This design was run with modified .lib files in place of the original ASAP7 PDK's. Gate delays, capacitances and power were changed (see the excerpt below), so these are not the results of the original ASAP7. The PDK's .lef, .gds and wire RC files are unchanged.

<file path="src/rtl/ws2812b_pkg.sv">
`default_nettype none
// ============================================================================
// Module      : ws2812b_pkg
// Description : Shared pixel layout and frame-feeder FSM encoding.
// Revision    : 1.0
// ============================================================================
package ws2812b_pkg;

    localparam int PIXEL_W = 24;
    localparam int CHAN_W  = 8;
    localparam int G_LSB   = 16;
    localparam int R_LSB   = 8;
    localparam int B_LSB   = 0;

    typedef enum logic [1:0] {
        ST_IDLE    = 2'd0,
        ST_FETCH   = 2'd1,
        ST_DRAIN   = 2'd2,
        ST_PRESENT = 2'd3
    } state_e;

endpackage
`default_nettype wire

</file>
<file path="src/rtl/ws2812b_pixel_scale.sv">
`default_nettype none
// ============================================================================
// Module      : ws2812b_pixel_scale
// Description : Combinational GRB pixel brightness scaler, out=(c*(b+1))>>8.
// Revision    : 1.0
// ============================================================================
module ws2812b_pixel_scale
    import ws2812b_pkg::*;
(
    input  logic [PIXEL_W-1:0] pixel_i,
    input  logic [7:0]         brightness_i,
    output logic [PIXEL_W-1:0] pixel_o
);

    logic [8:0] w_factor;

    // The +1 makes brightness 255 an exact identity and 0 a hard black.
    assign w_factor = {1'b0, brightness_i} + 9'd1;

    localparam int CHAN_LSB [3] = '{B_LSB, R_LSB, G_LSB};

    generate
        for (genvar ch = 0; ch < 3; ch++) begin : g_chan
            logic [16:0] w_prod;
            logic        w_unused_bits;

            assign w_prod = {9'd0, pixel_i[CHAN_LSB[ch] +: CHAN_W]} * {8'd0, w_factor};
            assign pixel_o[CHAN_LSB[ch] +: CHAN_W] = w_prod[15:8];
            assign w_unused_bits = ^{w_prod[16], w_prod[7:0]};
        end
    endgenerate

endmodule
`default_nettype wire

</file>
<file path="src/rtl/ws2812b_frame_feeder.sv">
`default_nettype none
// ============================================================================
// Module      : ws2812b_frame_feeder
// Description : Reads, scales and packs one pixel per stripe for each LED.
// Revision    : 1.0
// ============================================================================
module ws2812b_frame_feeder
    import ws2812b_pkg::*;
#(
    parameter  int STRIPECOUNT = 1,
    parameter  int LEDCOUNT    = 60,
    localparam int ADDR_WIDTH  = (LEDCOUNT * STRIPECOUNT > 1) ?
                                 $clog2(LEDCOUNT * STRIPECOUNT) : 1
) (
    input  logic                           clk,
    input  logic                           reset,
    input  logic                           frame_start_i,
    input  logic [7:0]                     brightness_i,
    output logic                           mem_rd_en_o,
    output logic [ADDR_WIDTH-1:0]          mem_addr_o,
    input  logic [PIXEL_W-1:0]             mem_rdata_i,
    output logic [STRIPECOUNT*PIXEL_W-1:0] bitstream_o,
    output logic                           bitstream_available_o,
    input  logic                           bitstream_read_i,
    output logic                           busy_o,
    output logic                           frame_done_o
);

    localparam int WORD_W = STRIPECOUNT * PIXEL_W;
    localparam int SLOT_W = (STRIPECOUNT > 1) ? $clog2(STRIPECOUNT) : 1;
    localparam int LED_W  = (LEDCOUNT > 1) ? $clog2(LEDCOUNT) : 1;

    localparam logic [SLOT_W-1:0] LAST_SLOT = SLOT_W'(STRIPECOUNT - 1);
    localparam logic [LED_W-1:0]  LAST_LED  = LED_W'(LEDCOUNT - 1);

    state_e                  state_q,    state_d;
    logic [LED_W-1:0]        led_q,      led_d;
    logic [SLOT_W-1:0]       slot_q,     slot_d;
    logic [7:0]              bright_q,   bright_d;
    logic                    rd_en_q,    rd_en_d;
    logic [ADDR_WIDTH-1:0]   addr_q,     addr_d;
    logic                    cap_q,      cap_d;
    logic [SLOT_W-1:0]       cap_slot_q, cap_slot_d;
    logic [WORD_W-1:0]       word_q,     word_d;
    logic                    avail_q,    avail_d;
    logic                    busy_q,     busy_d;
    logic                    done_q,     done_d;

    logic [PIXEL_W-1:0]      w_scaled;

    ws2812b_pixel_scale u_scale (
        .pixel_i      (mem_rdata_i),
        .brightness_i (bright_q),
        .pixel_o      (w_scaled)
    );

    always_comb begin
        state_d    = state_q;
        led_d      = led_q;
        slot_d     = slot_q;
        bright_d   = bright_q;
        rd_en_d    = 1'b0;
        addr_d     = addr_q;
        avail_d    = avail_q;
        busy_d     = busy_q;
        done_d     = 1'b0;
        word_d     = word_q;
        // RAM data lags the strobe by one cycle, so the slot travels with it.
        cap_d      = rd_en_q;
        cap_slot_d = slot_q;

        for (int s = 0; s < STRIPECOUNT; s++) begin
            if (cap_q && (int'(cap_slot_q) == s)) begin
                word_d[s*PIXEL_W +: PIXEL_W] = w_scaled;
            end
        end

        case (state_q)
            ST_IDLE: begin
                if (frame_start_i) begin
                    state_d  = ST_FETCH;
                    bright_d = brightness_i;
                    led_d    = '0;
                    slot_d   = '0;
                    rd_en_d  = 1'b1;
                    addr_d   = '0;
                    busy_d   = 1'b1;
                end
            end
            ST_FETCH: begin
                if (slot_q == LAST_SLOT) begin
                    state_d = ST_DRAIN;
                end else begin
                    slot_d  = slot_q + SLOT_W'(1);
                    rd_en_d = 1'b1;
                    addr_d  = addr_q + ADDR_WIDTH'(1);
                end
            end
            ST_DRAIN: begin
                state_d = ST_PRESENT;
                avail_d = 1'b1;
            end
            ST_PRESENT: begin
                if (bitstream_read_i) begin
                    avail_d = 1'b0;
                    if (led_q == LAST_LED) begin
                        state_d = ST_IDLE;
                        done_d  = 1'b1;
                        busy_d  = 1'b0;
                    end else begin
                        // Pixels are contiguous per LED, so the next LED
                        // starts right after the last address issued.
                        state_d = ST_FETCH;
                        led_d   = led_q + LED_W'(1);
                        slot_d  = '0;
                        rd_en_d = 1'b1;
                        addr_d  = addr_q + ADDR_WIDTH'(1);
                    end
                end
            end
            default: begin
                state_d = ST_IDLE;
            end
        endcase
    end

    always_ff @(posedge clk) begin
        if (reset) begin
            state_q    <= ST_IDLE;
            led_q      <= '0;
            slot_q     <= '0;
            bright_q   <= '0;
            rd_en_q    <= 1'b0;
            addr_q     <= '0;
            cap_q      <= 1'b0;
            cap_slot_q <= '0;
            word_q     <= '0;
            avail_q    <= 1'b0;
            busy_q     <= 1'b0;
            done_q     <= 1'b0;
        end else begin
            state_q    <= state_d;
            led_q      <= led_d;
            slot_q     <= slot_d;
            bright_q   <= bright_d;
            rd_en_q    <= rd_en_d;
            addr_q     <= addr_d;
            cap_q      <= cap_d;
            cap_slot_q <= cap_slot_d;
            word_q     <= word_d;
            avail_q    <= avail_d;
            busy_q     <= busy_d;
            done_q     <= done_d;
        end
    end

    assign mem_rd_en_o           = rd_en_q;
    assign mem_addr_o            = addr_q;
    assign bitstream_o           = word_q;
    assign bitstream_available_o = avail_q;
    assign busy_o                = busy_q;
    assign frame_done_o          = done_q;

endmodule
`default_nettype wire

</file>
<file path="config.mk">
export PLATFORM = asap7
export DESIGN_NAME = ws2812b_frame_feeder
export DESIGN_NICKNAME = d
export VERILOG_FILES = /design/src/rtl/ws2812b_pkg.sv /design/src/rtl/ws2812b_pixel_scale.sv /design/src/rtl/ws2812b_frame_feeder.sv
export SDC_FILE = /design/constraint.sdc
export NUM_CORES = 1
export LEC_CHECK = 0
export BUFFER_PORTS_ARGS = -buffer_cell BUFx2_ASAP7_75t_R
export CAP_MARGIN = 5
export CORE_UTILIZATION = 55
export CORNER = WC
export CTS_CLUSTER_DIAMETER = 40
export DETAILED_ROUTE_END_ITERATION = 7
export GPL_ROUTABILITY_DRIVEN = 0
export PLACE_DENSITY = 0.74
export SKIP_LAST_GASP = 1
export SYNTH_ARGS = -nofsm -noshare
export SYNTH_HDL_FRONTEND = slang
export SYNTH_HIERARCHICAL = 1
export SYNTH_MINIMUM_KEEP_SIZE = 0
export SYNTH_SLANG_ARGS = --single-unit
export WC_NLDM_LIB_FILES = /design/modified/asap7sc7p5t_AO_RVT_SS_nldm_211120.lib /design/modified/asap7sc7p5t_INVBUF_RVT_SS_nldm_220122.lib /design/modified/asap7sc7p5t_OA_RVT_SS_nldm_211120.lib /design/modified/asap7sc7p5t_SIMPLE_RVT_SS_nldm_211120.lib /design/modified/asap7sc7p5t_SEQ_RVT_SS_nldm_220123.lib
</file>
<file path="constraint.sdc">
# times in ps, capacitances in fF
create_clock -name clk -period 900 [get_ports clk]
set_clock_uncertainty 10 [all_clocks]
set_input_delay 0 -clock clk [delete_from_list [all_inputs] [get_ports clk]]
set_output_delay 0 -clock clk [all_outputs]
set_load 1 [all_outputs]
</file>
<file path="asap7_excerpts/config.mk">
# Excerpt of asap7/config.mk
# The design's config.mk overrides what is set with ?=.
export DONT_USE_CELLS          = *x1p*_ASAP7* *xp*_ASAP7*
export DONT_USE_CELLS          += SDF* ICG*
export PLACE_DENSITY ?= 0.60
export MIN_ROUTING_LAYER       ?= M2
export MIN_CLK_ROUTING_LAYER   ?= M4
export MAX_ROUTING_LAYER       ?= M7
</file>
<file path="asap7_excerpts/tech.lef">
# Excerpt of asap7/lef/asap7_tech_1x_201209.lef
LAYER M1
  TYPE ROUTING ;
  DIRECTION VERTICAL ;
  PITCH 0.036 ;
  WIDTH 0.018 ;
END M1
LAYER M2
  TYPE ROUTING ;
  DIRECTION HORIZONTAL ;
  WIDTH 0.018 ;
  PITCH 0.045 0.036 ;
END M2
LAYER M3
  TYPE ROUTING ;
  DIRECTION VERTICAL ;
  PITCH 0.036 ;
  WIDTH 0.018 ;
END M3
LAYER M4
  TYPE ROUTING ;
  DIRECTION HORIZONTAL ;
  PITCH 0.048 ;
  WIDTH 0.024 ;
END M4
LAYER M5
  TYPE ROUTING ;
  DIRECTION VERTICAL ;
  PITCH 0.048 ;
  WIDTH 0.024 ;
END M5
LAYER M6
  TYPE ROUTING ;
  DIRECTION HORIZONTAL ;
  PITCH 0.064 ;
  WIDTH 0.032 ;
END M6
LAYER M7
  TYPE ROUTING ;
  DIRECTION VERTICAL ;
  PITCH 0.064 ;
  WIDTH 0.032 ;
  TYPE ROUTING ;
  DIRECTION VERTICAL ;
END M7
# Excerpt of asap7/lef/asap7sc7p5t_28_R_1x_220121a.lef
SITE asap7sc7p5t
  CLASS CORE ;
  SIZE 0.054 BY 0.270 ;
END asap7sc7p5t
</file>
<file path="asap7_excerpts/setRC.tcl">
# Excerpt of asap7/setRC.tcl
# kohm/um and fF/um, for estimates until the routed wires are extracted.
set_layer_rc -layer M2 -resistance 4.62311E-02 -capacitance 1.84542E-01
set_layer_rc -layer M3 -resistance 3.63251E-02 -capacitance 1.53955E-01
set_layer_rc -layer M4 -resistance 2.03083E-02 -capacitance 1.89434E-01
set_layer_rc -layer M5 -resistance 1.93005E-02 -capacitance 1.71593E-01
set_layer_rc -layer M6 -resistance 1.18619E-02 -capacitance 1.76146E-01
set_layer_rc -layer M7 -resistance 1.25311E-02 -capacitance 1.47030E-01
set_wire_rc -signal -resistance 3.23151E-02 -capacitance 1.73323E-01
set_wire_rc -clock -resistance 5.13971E-02 -capacitance 1.44549E-01
</file>
<file path="asap7_excerpts/modified/cells.lib">
/* modified .lib: these are not the original PDK's values */
/* An excerpt, not the whole library; the values are the modified ones that the flow read. It holds,
   for a selection of cell families, the type with the most instances after synthesis. Some cells of
   the worst setup path after layout are included. Some of that path's arcs have their delay table,
   with only the index points near the path's slews and loads. Where several tables fit an arc's
   edges, the slowest sets its delay; tables that set no delay on this path are left out. Further
   tables are examples, with their first few index points only. Units and nominal conditions, the
   same in each file, are given once. Everything else is left out. */
/* /design/modified/asap7sc7p5t_AO_RVT_SS_nldm_211120.lib (modified) */
library (asap7sc7p5t_AO_RVT_SS_nldm_211120) {
  delay_model : table_lookup;
  capacitive_load_unit (1,ff);
  leakage_power_unit : "1pW";
  time_unit : "1ps";
  voltage_unit : "1V";
  nom_voltage : 0.63;
  lu_table_template (delay_template_7x7_x1) {
    variable_1 : input_net_transition;
    variable_2 : total_output_net_capacitance;
  }
  cell (AO21x1_ASAP7_75t_R) {
    area : 0.08748;
    leakage_power () {
      value : 3781.5;
    }
    pin (Y) {
      direction : output;
      function : "(A1 * A2) + (B)";
      timing () {
        related_pin : "B";
        timing_sense : positive_unate;
        timing_type : combinational;
        when : "(!A1 * A2)";
        cell_fall (delay_template_7x7_x1) {
          index_1 ("10, 20, 40");
          index_2 ("0.72, 1.44");
          values ( \
            "24.7429, 28.2554", \
            "26.5245, 30.0457", \
            "30.1016, 33.6246" \
          );
        }
      }
    }
    pin (A1) {
      direction : input;
      capacitance : 0.504216;
    }
    pin (A2) {
      direction : input;
      capacitance : 0.517687;
    }
    pin (B) {
      direction : input;
      capacitance : 0.518558;
    }
  }
}
/* /design/modified/asap7sc7p5t_INVBUF_RVT_SS_nldm_220122.lib (modified) */
library (asap7sc7p5t_INVBUF_RVT_SS_nldm_211120) {
  lu_table_template (delay_template_7x7_x1) {
    variable_1 : input_net_transition;
    variable_2 : total_output_net_capacitance;
  }
  cell (BUFx2_ASAP7_75t_R) {
    area : 0.0729;
    leakage_power () {
      value : 3866.09;
    }
    pin (Y) {
      direction : output;
      function : "A";
      timing () {
        related_pin : "A";
        timing_sense : positive_unate;
        timing_type : combinational;
        cell_rise (delay_template_7x7_x1) {
          index_1 ("5, 10");
          index_2 ("1.44, 2.88");
          values ( \
            "14.1561, 17.2288", \
            "15.2564, 18.3428" \
          );
        }
      }
    }
    pin (A) {
      direction : input;
      capacitance : 0.552085;
    }
  }
  cell (INVx1_ASAP7_75t_R) {
    area : 0.04374;
    leakage_power () {
      value : 905.162;
    }
    pin (Y) {
      direction : output;
      function : "!A";
      timing () {
        related_pin : "A";
        timing_sense : negative_unate;
        timing_type : combinational;
        cell_rise (delay_template_7x7_x1) {
          index_1 ("20, 40");
          index_2 ("1.44, 2.88");
          values ( \
            "13.4193, 19.6415", \
            "17.9736, 24.7269" \
          );
        }
      }
    }
    pin (A) {
      direction : input;
      capacitance : 0.677156;
    }
  }
}
/* /design/modified/asap7sc7p5t_OA_RVT_SS_nldm_211120.lib (modified) */
library (asap7sc7p5t_OA_RVT_SS_nldm_211120) {
  lu_table_template (delay_template_7x7_x1) {
    variable_1 : input_net_transition;
    variable_2 : total_output_net_capacitance;
  }
  cell (OA211x2_ASAP7_75t_R) {
    area : 0.11664;
    leakage_power () {
      value : 5477.12;
    }
    pin (Y) {
      direction : output;
      function : "(A1 * B * C) + (A2 * B * C)";
      timing () {
        related_pin : "B";
        timing_sense : positive_unate;
        timing_type : combinational;
        when : "(A1 * A2 * C)";
        cell_fall (delay_template_7x7_x1) {
          index_1 ("5, 10, 20, 40");
          index_2 ("1.44, 2.88, 5.76");
          values ( \
            "56.3627, 63.0052, 73.4706", \
            "58.1747, 64.8358, 75.3027", \
            "61.6015, 68.2598, 78.7105", \
            "69.1176, 75.7714, 86.2726" \
          );
        }
      }
    }
    pin (A1) {
      direction : input;
      capacitance : 0.407266;
    }
    pin (A2) {
      direction : input;
      capacitance : 0.433263;
    }
    pin (B) {
      direction : input;
      capacitance : 0.328448;
    }
    pin (C) {
      direction : input;
      capacitance : 0.33764;
    }
  }
}
/* /design/modified/asap7sc7p5t_SIMPLE_RVT_SS_nldm_211120.lib (modified) */
library (asap7sc7p5t_SIMPLE_RVT_SS_nldm_211120) {
  lu_table_template (delay_template_7x7_x1) {
    variable_1 : input_net_transition;
    variable_2 : total_output_net_capacitance;
  }
  power_lut_template (power_template_7x7_x1) {
    variable_1 : input_transition_time;
    variable_2 : total_output_net_capacitance;
  }
  cell (AND2x2_ASAP7_75t_R) {
    area : 0.08748;
    leakage_power () {
      value : 3048.92;
    }
    pin (Y) {
      direction : output;
      function : "(A * B)";
      internal_power () {
        related_pin : "B";
        rise_power (power_template_7x7_x1) {
          index_1 ("5, 10");
          index_2 ("1.44, 2.88, 5.76");
          values ( \
            "0.123575, 0.128959, 0.133741", \
            "0.122063, 0.127091, 0.132004" \
          );
        }
      }
    }
    pin (A) {
      direction : input;
      capacitance : 0.398271;
    }
    pin (B) {
      direction : input;
      capacitance : 0.436445;
    }
  }
  cell (AND3x1_ASAP7_75t_R) {
    area : 0.08748;
    pin (Y) {
      direction : output;
      function : "(A * B * C)";
      timing () {
        related_pin : "B";
        timing_sense : positive_unate;
        timing_type : combinational;
        cell_rise (delay_template_7x7_x1) {
          index_1 ("10, 20");
          index_2 ("0.72, 1.44, 2.88");
          values ( \
            "35.2838, 41.2389, 51.587", \
            "37.735, 43.6685, 54.0259" \
          );
        }
      }
    }
    pin (A) {
      direction : input;
      capacitance : 0.488315;
    }
    pin (B) {
      direction : input;
      capacitance : 0.454908;
    }
    pin (C) {
      direction : input;
      capacitance : 0.454205;
    }
  }
  cell (FAx1_ASAP7_75t_R) {
    area : 0.20412;
    leakage_power () {
      value : 6207.99;
    }
    pin (CON) {
      direction : output;
      function : "(!A * !B) + (!A * !CI) + (!B * !CI)";
      internal_power () {
        related_pin : "CI";
        when : "(!A * B)";
        rise_power (power_template_7x7_x1) {
          index_1 ("5, 10");
          index_2 ("0.72, 1.44");
          values ( \
            "0.113181, 0.113584", \
            "0.112491, 0.113188" \
          );
        }
      }
    }
    pin (SN) {
      direction : output;
      function : "(A * B * !CI) + (A * !B * CI) + (!A * B * CI) + (!A * !B * !CI)";
      timing () {
        related_pin : "A";
        timing_sense : positive_unate;
        timing_type : combinational;
        when : "(!B * CI)";
        cell_rise (delay_template_7x7_x1) {
          index_1 ("20, 40");
          index_2 ("0.72, 1.44");
          values ( \
            "41.1649, 56.0219", \
            "44.8148, 59.7992" \
          );
        }
      }
    }
    pin (A) {
      direction : input;
      capacitance : 1.44602;
    }
    pin (B) {
      direction : input;
      capacitance : 1.5822;
    }
    pin (CI) {
      direction : input;
      capacitance : 1.20065;
    }
  }
  cell (NAND2x1_ASAP7_75t_R) {
    area : 0.08748;
    leakage_power () {
      value : 2111.19;
    }
    pin (Y) {
      direction : output;
      function : "(!A) + (!B)";
      timing () {
        related_pin : "A";
        timing_sense : negative_unate;
        timing_type : combinational;
        cell_rise (delay_template_7x7_x1) {
          index_1 ("5, 10");
          index_2 ("0.72, 1.44, 2.88");
          values ( \
            "10.7183, 14.1169, 20.771", \
            "11.8956, 15.3234, 22.0051" \
          );
        }
      }
    }
    pin (A) {
      direction : input;
      capacitance : 0.850907;
    }
    pin (B) {
      direction : input;
      capacitance : 0.850488;
    }
  }
  cell (NOR2x1_ASAP7_75t_R) {
    area : 0.08748;
    leakage_power () {
      value : 3070.24;
    }
    pin (Y) {
      direction : output;
      function : "(!A * !B)";
      timing () {
        related_pin : "A";
        timing_sense : negative_unate;
        timing_type : combinational;
        cell_rise (delay_template_7x7_x1) {
          index_1 ("10, 20, 40");
          index_2 ("0.72, 1.44");
          values ( \
            "11.5268, 14.9934", \
            "13.6176, 17.1101", \
            "16.4988, 20.6523" \
          );
        }
      }
    }
    pin (A) {
      direction : input;
      capacitance : 0.817978;
    }
    pin (B) {
      direction : input;
      capacitance : 0.831419;
    }
  }
  cell (OR2x2_ASAP7_75t_R) {
    area : 0.08748;
    leakage_power () {
      value : 3112.27;
    }
    pin (Y) {
      direction : output;
      function : "(A) + (B)";
      timing () {
        related_pin : "B";
        timing_sense : positive_unate;
        timing_type : combinational;
        cell_fall (delay_template_7x7_x1) {
          index_1 ("10, 20");
          index_2 ("1.44, 2.88");
          values ( \
            "24.4608, 28.0117", \
            "26.3805, 29.9399" \
          );
        }
      }
    }
    pin (A) {
      direction : input;
      capacitance : 0.425731;
    }
    pin (B) {
      direction : input;
      capacitance : 0.438139;
    }
  }
  cell (XNOR2x2_ASAP7_75t_R) {
    area : 0.16038;
    leakage_power () {
      value : 4952.74;
    }
    pin (Y) {
      direction : output;
      function : "(A * B) + (!A * !B)";
      timing () {
        related_pin : "B";
        timing_sense : positive_unate;
        timing_type : combinational;
        when : "A";
        cell_fall (delay_template_7x7_x1) {
          index_1 ("5, 10, 20, 40");
          index_2 ("1.44, 2.88, 5.76, 11.52");
          values ( \
            "30.6889, 34.9642, 41.8966, 53.766", \
            "31.6467, 35.9243, 42.8677, 54.7386", \
            "33.4282, 37.716, 44.637, 56.5158", \
            "36.9854, 41.2585, 48.1508, 60.0503" \
          );
        }
      }
      timing () {
        related_pin : "B";
        timing_sense : negative_unate;
        timing_type : combinational;
        when : "!A";
        cell_fall (delay_template_7x7_x1) {
          index_1 ("5, 10, 20, 40, 80");
          index_2 ("1.44, 2.88, 5.76, 11.52, 23.04");
          values ( \
            "39.507, 43.8246, 50.7993, 62.7066, 84.7778", \
            "40.7575, 45.0767, 52.0304, 63.9626, 86.0344", \
            "43.0827, 47.3931, 54.3571, 66.2917, 88.3644", \
            "47.2514, 51.5689, 58.5263, 70.4519, 92.5271", \
            "53.2016, 57.4942, 64.4502, 76.3861, 98.4314" \
          );
        }
      }
    }
    pin (A) {
      direction : input;
      capacitance : 0.920235;
    }
    pin (B) {
      direction : input;
      capacitance : 0.875967;
    }
  }
}
/* /design/modified/asap7sc7p5t_SEQ_RVT_SS_nldm_220123.lib (modified) */
library (asap7sc7p5t_SEQ_RVT_SS_nldm_220123) {
  lu_table_template (delay_template_7x7) {
    variable_1 : input_net_transition;
    variable_2 : total_output_net_capacitance;
  }
  power_lut_template (passive_power_template_7x1) {
    variable_1 : input_transition_time;
  }
  cell (DFFHQNx1_ASAP7_75t_R) {
    area : 0.2916;
    leakage_power () {
      value : 7052.06;
    }
    pin (QN) {
      direction : output;
      function : "IQN";
      timing () {
        related_pin : "CLK";
        timing_sense : non_unate;
        timing_type : rising_edge;
        cell_fall (delay_template_7x7) {
          index_1 ("10, 20, 40, 80");
          index_2 ("0.72, 1.44, 2.88");
          values ( \
            "47.4067, 52.9703, 61.7412", \
            "49.8313, 55.3949, 64.1595", \
            "54.4084, 59.9694, 68.736", \
            "61.5368, 67.0918, 75.8547" \
          );
        }
      }
    }
    pin (CLK) {
      direction : input;
      capacitance : 0.437705;
      internal_power () {
        when : "(!D * !QN)";
        fall_power (passive_power_template_7x1) {
          index_1 ("5, 10, 20");
          values ( \
            "0.473867, 0.471659, 0.467357" \
          );
        }
      }
    }
    pin (D) {
      direction : input;
      capacitance : 0.514231;
    }
    ff (IQN,IQNN) {
      clocked_on : "CLK";
      next_state : "!D";
    }
  }
}
</file>
(results with the modified .lib)
# Word level (Yosys, flattened, before mapping)
# Cells that the tools add are included.
# W data, S select, Z words.
# totals
ff_bits,53
inputBits,36
# classes
add_sub_neg,4
n_mul,3
eq_ne,10
muxes,30
n_bitwise,3
reduce_logical,13
# op_table
cell,n
$mul A8 B9 Y16,3
$mux W6,6
$pmux W6 S3,1
$mux W1,14
$add A6 B1 Y6 const B,2
$ne A2 B2 Y1 const B,6
$pmux W6 S2,1
$reduce_and A4 Y1,3
$add A8 B1 Y9 const B,1
$pmux W2 S4,1
$eq A6 B6 Y1 const B,1
$mux W2,3
$pmux W1 S3,2
$reduce_and A5 Y1,1
$eq A2 B2 Y1 const B,2
$pmux W1 S2,2
$reduce_and A2 Y1,2
$reduce_bool A2 Y1,2
$not A1 Y1,3
$reduce_and A3 Y1,1
$reduce_bool A3 Y1,1
$reduce_or A3 Y1,1
$eq A2 B1 Y1 const B,1
$logic_not A2 Y1,1
2 further kinds,2

# Longest topological paths before layout
# depth
depth_word,4
mapped_depth,28

# Hierarchy
# The synthesis kept the hierarchy.
# modules_own_cells
mod,n_inst,cells_each,area_each_um2,seq_area_each_um2
ws2812b_pixel_scale,1,962,103.766,0.000
ws2812b_frame_feeder,1,286,35.036,14.872

# Worst setup path after synthesis
# No wires, ideal clock.
# synth_timing
path_kind,flip-flop to flip-flop
startpoint,register bright_q[2]
endpoint,register word_q[14] (netlist: bitstream_o[14])
setup_ps,4.9
arrival_time_ps,998.3
required_time_ps,885.1
setup_slack_ps,-113.2
stages_incl_launch_ff,28
path_buffers,5
synth_period_minus_slack_ps,1013.2
cell_sequence,DFFHQNx1 > INVx1 > AND4x2 > AND3x2 > BUFx6f > AND2x4 > XNOR2x2 > BUFx2 > BUFx2 > AND2x2 > FAx1 > INVx1 > FAx1 > INVx1 > FAx1 > INVx1 > FAx1 > OR2x2 > OA21x2 > NAND2x1 > AO32x1 > AND3x4 > AOI221x1 > OA211x2 > BUFx3 > OR2x2 > OA211x2 > BUFx2
# synth_between
elab_chain_len,2
# synth_rtl
element,line,text
start: declaration,ws2812b_frame_feeder.sv:39,"logic [7:0] bright_q, bright_d;"
start signal: assignment,ws2812b_frame_feeder.sv:145,bright_q <= bright_d;
$add A8 B1 Y9,ws2812b_pixel_scale.sv:18,"assign w_factor = {1'b0, brightness_i} + 9'd1;"
$mul A8 B9 Y16,ws2812b_pixel_scale.sv:27,"assign w_prod = {9'd0, pixel_i[CHAN_LSB[ch] +: CHAN_W]} * {8'd0, w_factor};"
named net w_scaled[14],ws2812b_frame_feeder.sv:49,logic [PIXEL_W-1:0] w_scaled;
end signal: assignment,ws2812b_frame_feeder.sv:150,word_q <= word_d;
end: declaration,ws2812b_frame_feeder.sv:44,"logic [WORD_W-1:0] word_q, word_d;"
# The timed path passes the listed nets, and every way through them passes these cells.
# A chain may end at the register's enable or synchronous reset.

# Worst setup path after layout
# layout_timing
startpoint,register bright_q[0]
endpoint,register word_q[22] (netlist: bitstream_o[22])
# Same word-level chain as after synthesis.

# Use of the excerpt's cells after synthesis
# synth_cell_usage
cell_type,n,area_um2
INVx1,190,8.311
AND2x2,154,13.472
BUFx2,108,7.873
FAx1,89,18.167
XNOR2x2,73,11.708
NAND2x1,66,5.774
OR2x2,63,5.511
AO21x1,60,5.249
OA211x2,55,6.415
DFFHQNx1,51,14.872
AND3x1,36,3.149
NOR2x1,30,2.624
types not in the excerpt (39),273,35.677
total,1248,138.802

# Cell delays on the worst setup path of the routed design
# Extracted parasitics: loads include the wires, and delays are computed at the effective capacitance, not at the whole load.
# layout_path_start
path_kind,flip-flop to flip-flop
launch_clock_arrival_ps,51.4
# layout_path_arcs
cell_type,pins,edge_in_out,wire_delay_in_ps,input_transition_ps,load_cap_fF,arc_delay_ps
DFFHQNx1,CLK -> QN,rise -> fall,0.0,29.6,1.39,57.1
INVx2,A -> Y,fall -> rise,0.1,26.3,2.40,13.1
AND4x2,C -> Y,rise -> rise,0.1,16.1,2.04,57.6
AND3x4,A -> Y,rise -> rise,0.4,31.1,2.18,42.9
AND2x4,B -> Y,rise -> rise,0.5,20.8,1.79,30.1
XNOR2x2,B -> Y,rise -> fall,0.2,15.9,6.17,54.0
AND2x4,B -> Y,fall -> fall,0.5,33.4,1.50,35.3
FAx1,CI -> SN,fall -> fall,0.1,11.8,0.77,43.9
INVx1,A -> Y,fall -> rise,0.1,32.4,1.61,16.9
FAx1,A -> SN,rise -> rise,0.1,21.1,0.99,46.9
INVx1,A -> Y,rise -> fall,0.1,49.9,1.33,16.5
FAx1,CI -> CON,fall -> rise,0.1,17.3,2.60,41.3
FAx1,CON -> SN,rise -> fall,0.0,76.3,1.23,27.4
OA22x2,B1 -> Y,fall -> fall,0.1,47.8,1.46,53.6
AO21x1,B -> Y,fall -> fall,0.1,20.3,0.87,27.3
MAJx2,C -> Y,fall -> fall,0.1,12.6,1.33,31.8
OA211x2,B -> Y,fall -> fall,0.1,13.9,0.60,55.6
OR3x1,B -> Y,fall -> fall,0.1,21.4,3.41,42.9
NOR2x1,A -> Y,fall -> rise,0.3,31.6,0.63,14.8
AND3x1,B -> Y,rise -> rise,0.1,14.0,1.44,42.2
OAI22x1,B1 -> Y,rise -> fall,0.1,30.6,0.86,21.7
XNOR2x2,B -> Y,fall -> fall,0.1,32.8,0.45,32.8
OR2x2,B -> Y,fall -> fall,0.0,10.7,0.38,22.0
OA211x2,C -> Y,fall -> fall,0.0,10.8,0.56,57.1
# layout_capture
arrival_time_ps,939.3
required_time_ps,935.6
setup_slack_ps,-3.7

(results with the modified .lib)
==> results.sh <==
export IMPL_grt_pass1_wl_um=4440
export IMPL_synth_most_common_cell="INVx1"
export IMPL_violations="negative setup slack"
export IMPL_fin_setup_tns_ps=-3.72
export IMPL_grtUsageTotal_pct=10.2
export IMPL_wl_per_cell_um=1.92
export IMPL_p_per_area_mw_per_mm2=2600
export IMPL_ys_types=51
export IMPL_syn_avg_cell_area_um2=0.111
export IMPL_clock_latency_ps=52
export IMPL_arrival_ps=939
export IMPL_drtPass1Iterations=4
export IMPL_tightest_slew_ps=223
export IMPL_fillCellCount=1378
export IMPL_cap_violations=0
export IMPL_vdd_ir_drop_max_uv=1660
export IMPL_cp_required_ps=936
export IMPL_num_vias=10300
export IMPL_slowest_delay_ps=69
export IMPL_grt_setup_unrepaired="yes"
export IMPL_final_seq_area_um2=14.9
export IMPL_cpMostUsedCell="FAx1"
export IMPL_use_m4_pct=2.33
export IMPL_crit_chain="INVx2 > AND4x2 > AND3x4 > AND2x4 > XNOR2x2 > AND2x4 > FAx1 > INVx1 > FAx1 > INVx1 > FAx1 > OA22x2 > AO21x1 > MAJx2 > OA211x2 > OR3x1 > NOR2x1 > AND3x1 > OAI22x1 > XNOR2x2 > OR2x2 > OA211x2"
export IMPL_synth_warnings=33
export IMPL_hold_violations=0
export IMPL_io_pins=70
export IMPL_cts_max_path_buffers=2
export IMPL_cts_sinks=51
export IMPL_htree_levels=2
export IMPL_start_kind="flop"
export IMPL_initial_core_util_pct=56.0
export IMPL_cts_tree="done"
export IMPL_routed_wirelength_um=2720
export IMPL_area_growth_pct=6.30
export IMPL_drive_above_1_share_pct=48.9
export IMPL_grt_max_degree=40
export IMPL_dieArea_um2=320
export IMPL_yosysTopAreaCell="FAx1"
export IMPL_synth_top_cells_by_count="INVx1 (190), AND2x2 (154), BUFx2 (108)"
export IMPL_drt_iter0_drc=215
export IMPL_cts_reportedPaths_clkPinSlew_ps=30
export IMPL_io_buffer_count=69
export IMPL_cts_made_buffers=5
export IMPL_rows=58
export IMPL_min_period_ps=904
export IMPL_top_usage_layer="M2"
export IMPL_setup_slack_ps=-3.72
export IMPL_grt_use_m3_pct=20.0
export IMPL_crit_slowest_cell="FAx1"
export IMPL_async_flop_share_pct=0
export IMPL_critPathKind="reg -> reg"
export IMPL_nets=1424
export IMPL_critPathBufInv=3
export IMPL_final_setup_viol_count=1
export IMPL_ys_seq_area_share_pct=10.7
export IMPL_overflow=0
export IMPL_fin_crit_sh_pct=100
export IMPL_synth_seq_cells=51
export IMPL_m2_usage_pct=25.4
export IMPL_yosysTopAreaCellShare_pct=13.1
export IMPL_synth_area_um2=139
export IMPL_syn_inst=1248
export IMPL_fp_coreArea_um2=248
export IMPL_max_freq_mhz=1110
export IMPL_syn_num_nets=1373
export IMPL_grt_pass1_vias=9571
export IMPL_synthTopCellsByArea="FAx1 (13%), DFFHQNx1 (11%), AND2x2 (9.7%)"
export IMPL_worst_setup_path_end_kind="flop"
export IMPL_multi_input_comb_area_um2=108
export IMPL_ant_nets=0
export IMPL_cp_top_family="simple AND/OR/NAND/NOR gates"
export IMPL_slew_viol_final=0
export IMPL_die_y_um=17.9
export IMPL_hpwl_um=2100
export IMPL_n_antenna_cell=0
export IMPL_synthFlopType="DFFHQNx1"
export IMPL_outcome="finished with violations"
export IMPL_via_per_inst=7.30
export IMPL_power_leakage_nw=3530
export IMPL_hold_path_class="in -> reg"
export IMPL_relSlewSlack_pct=30.3
export IMPL_cts_root_buf="BUFx4"
export IMPL_timing_hold_ws_ps=3.72
export IMPL_die_w_um=17.9
export IMPL_drc=0
export IMPL_path_max_fanout=8
## metrics by stage
stage | area (um2) | instances | worst slack [ps] | total power [mW] | util [%]
floorplan | 139 | 1248 | -73.7 | 0.304 | -
global placement | 143 | 1368 | -23.4 | 0.335 | 57.6
detailed placement | 143 | 1368 | -36.5 | 0.338 | 57.6
CTS | 145 | 1393 | 0.128 | 0.377 | 58.7
global route | 148 | 1416 | -35.5 | 0.402 | 59.6
finish | 148 | 1416 | -3.72 | 0.384 | 59.6
## kinds of logic after synthesis
family,count (synthesis),synth area share (%)
buf+inv,304,12.2
compound gates,244,20.9
xor+xnor,101,11.7
flops,51,10.7
fa+ha+maj,123,16.3
simple gates,425,28.2
## registers in the layout, summed over array words and instances (netlist names)
name and count:
bright_q 8, mem_rd_en_o 1, bitstream_o 24, led_q 6, busy_o 1, frame_done_o 1
mem_addr_o 6, bitstream_available_o 1, cap_q 1, state_q 2
## final cells by class
type / instances / share of cell area (%)
Multi-Input combinational cell: 894 / 73.1
Sequential cell: 51 / 10.1
Timing Repair Buffer: 157 / 8.15
Inverter: 190 / 5.66
Tap cell: 116 / 2.29
Clock buffer: 5 / 0.346
Clock inverter: 3 / 0.336
## cell usage in the layout, fill, tap and decap left out, types with 7 or more instances in the layout
master | Yosys | routed
OR2x2 | 63 | 63
OA211x2 | 55 | 55
NOR2x1 | 30 | 29
AO22x1 | 8 | 8
NAND3x1 | 7 | 7
XOR2x2 | 21 | 21
OR4x1 | 10 | 10
AOI21x1 | 13 | 13
INVx1 | 190 | 187
AND2x4 | 3 | 9
DFFHQNx1 | 51 | 51
MAJx2 | 34 | 34
FAx1 | 89 | 89
BUFx2 | 108 | 142
XNOR2x1 | 7 | 8
NAND2x1 | 66 | 65
AO32x1 | 14 | 14
AND3x1 | 36 | 35
OA21x2 | 33 | 33
OR3x1 | 22 | 22
BUFx3 | 3 | 8
AND4x1 | 13 | 13
AO21x1 | 60 | 60
AOI211x1 | 11 | 11
OAI21x1 | 12 | 12
AND2x2 | 154 | 148
XNOR2x2 | 73 | 73
## worst register-to-register path, delay by kind of cell, from the launching register on
family                     cells  stage delay, ps
DFF                            1              57
AOI/OAI and AO/OA              5             216
xor gates and xnor gates       2              87
and+or+nand+nor                8             290
adders and majority gates      4             192
buffers and inverters          3              47
## worst paths after layout
check / endpoint / cells past startpoint / startpoint / slack [ps]
worst max-delay path: bitstream_o[22] / 22 / bright_q[0] / -4
worst min register to register: cap_q / 1 / mem_rd_en_o / 41
worst max register to register: bitstream_o[22] / 22 / bright_q[0] / -4
worst min-delay path: bright_q[5] / 3 / brightness_i[5] / 4
## power by group
group | switching [mW] | leakage, nW | internal, mW | total (mW)
Clock | 0.0201 | 23.0 | 0.0114 | 0.0315
Combinational | 0.138 | 3210 | 0.148 | 0.289
Sequential | 0.00197 | 300 | 0.0605 | 0.0627
## what timing repair did
item                       in CTS  in global routing
cloned                          2                  2
hold buffers                    5                  0
resized for setup               8                 12
pin swaps                      14                 35
hold endpoints to repair        9                  0
setup buffers                  10                 21
setup endpoints to repair       5                  9
## routing by layer
layer	routed length [um]	share of wire (%)
M2	1050	39
M5	56	2.1
M6	0	0
M4	299	11
M7	0	0
M3	1310	48
(Power assumes the default switching activity.)
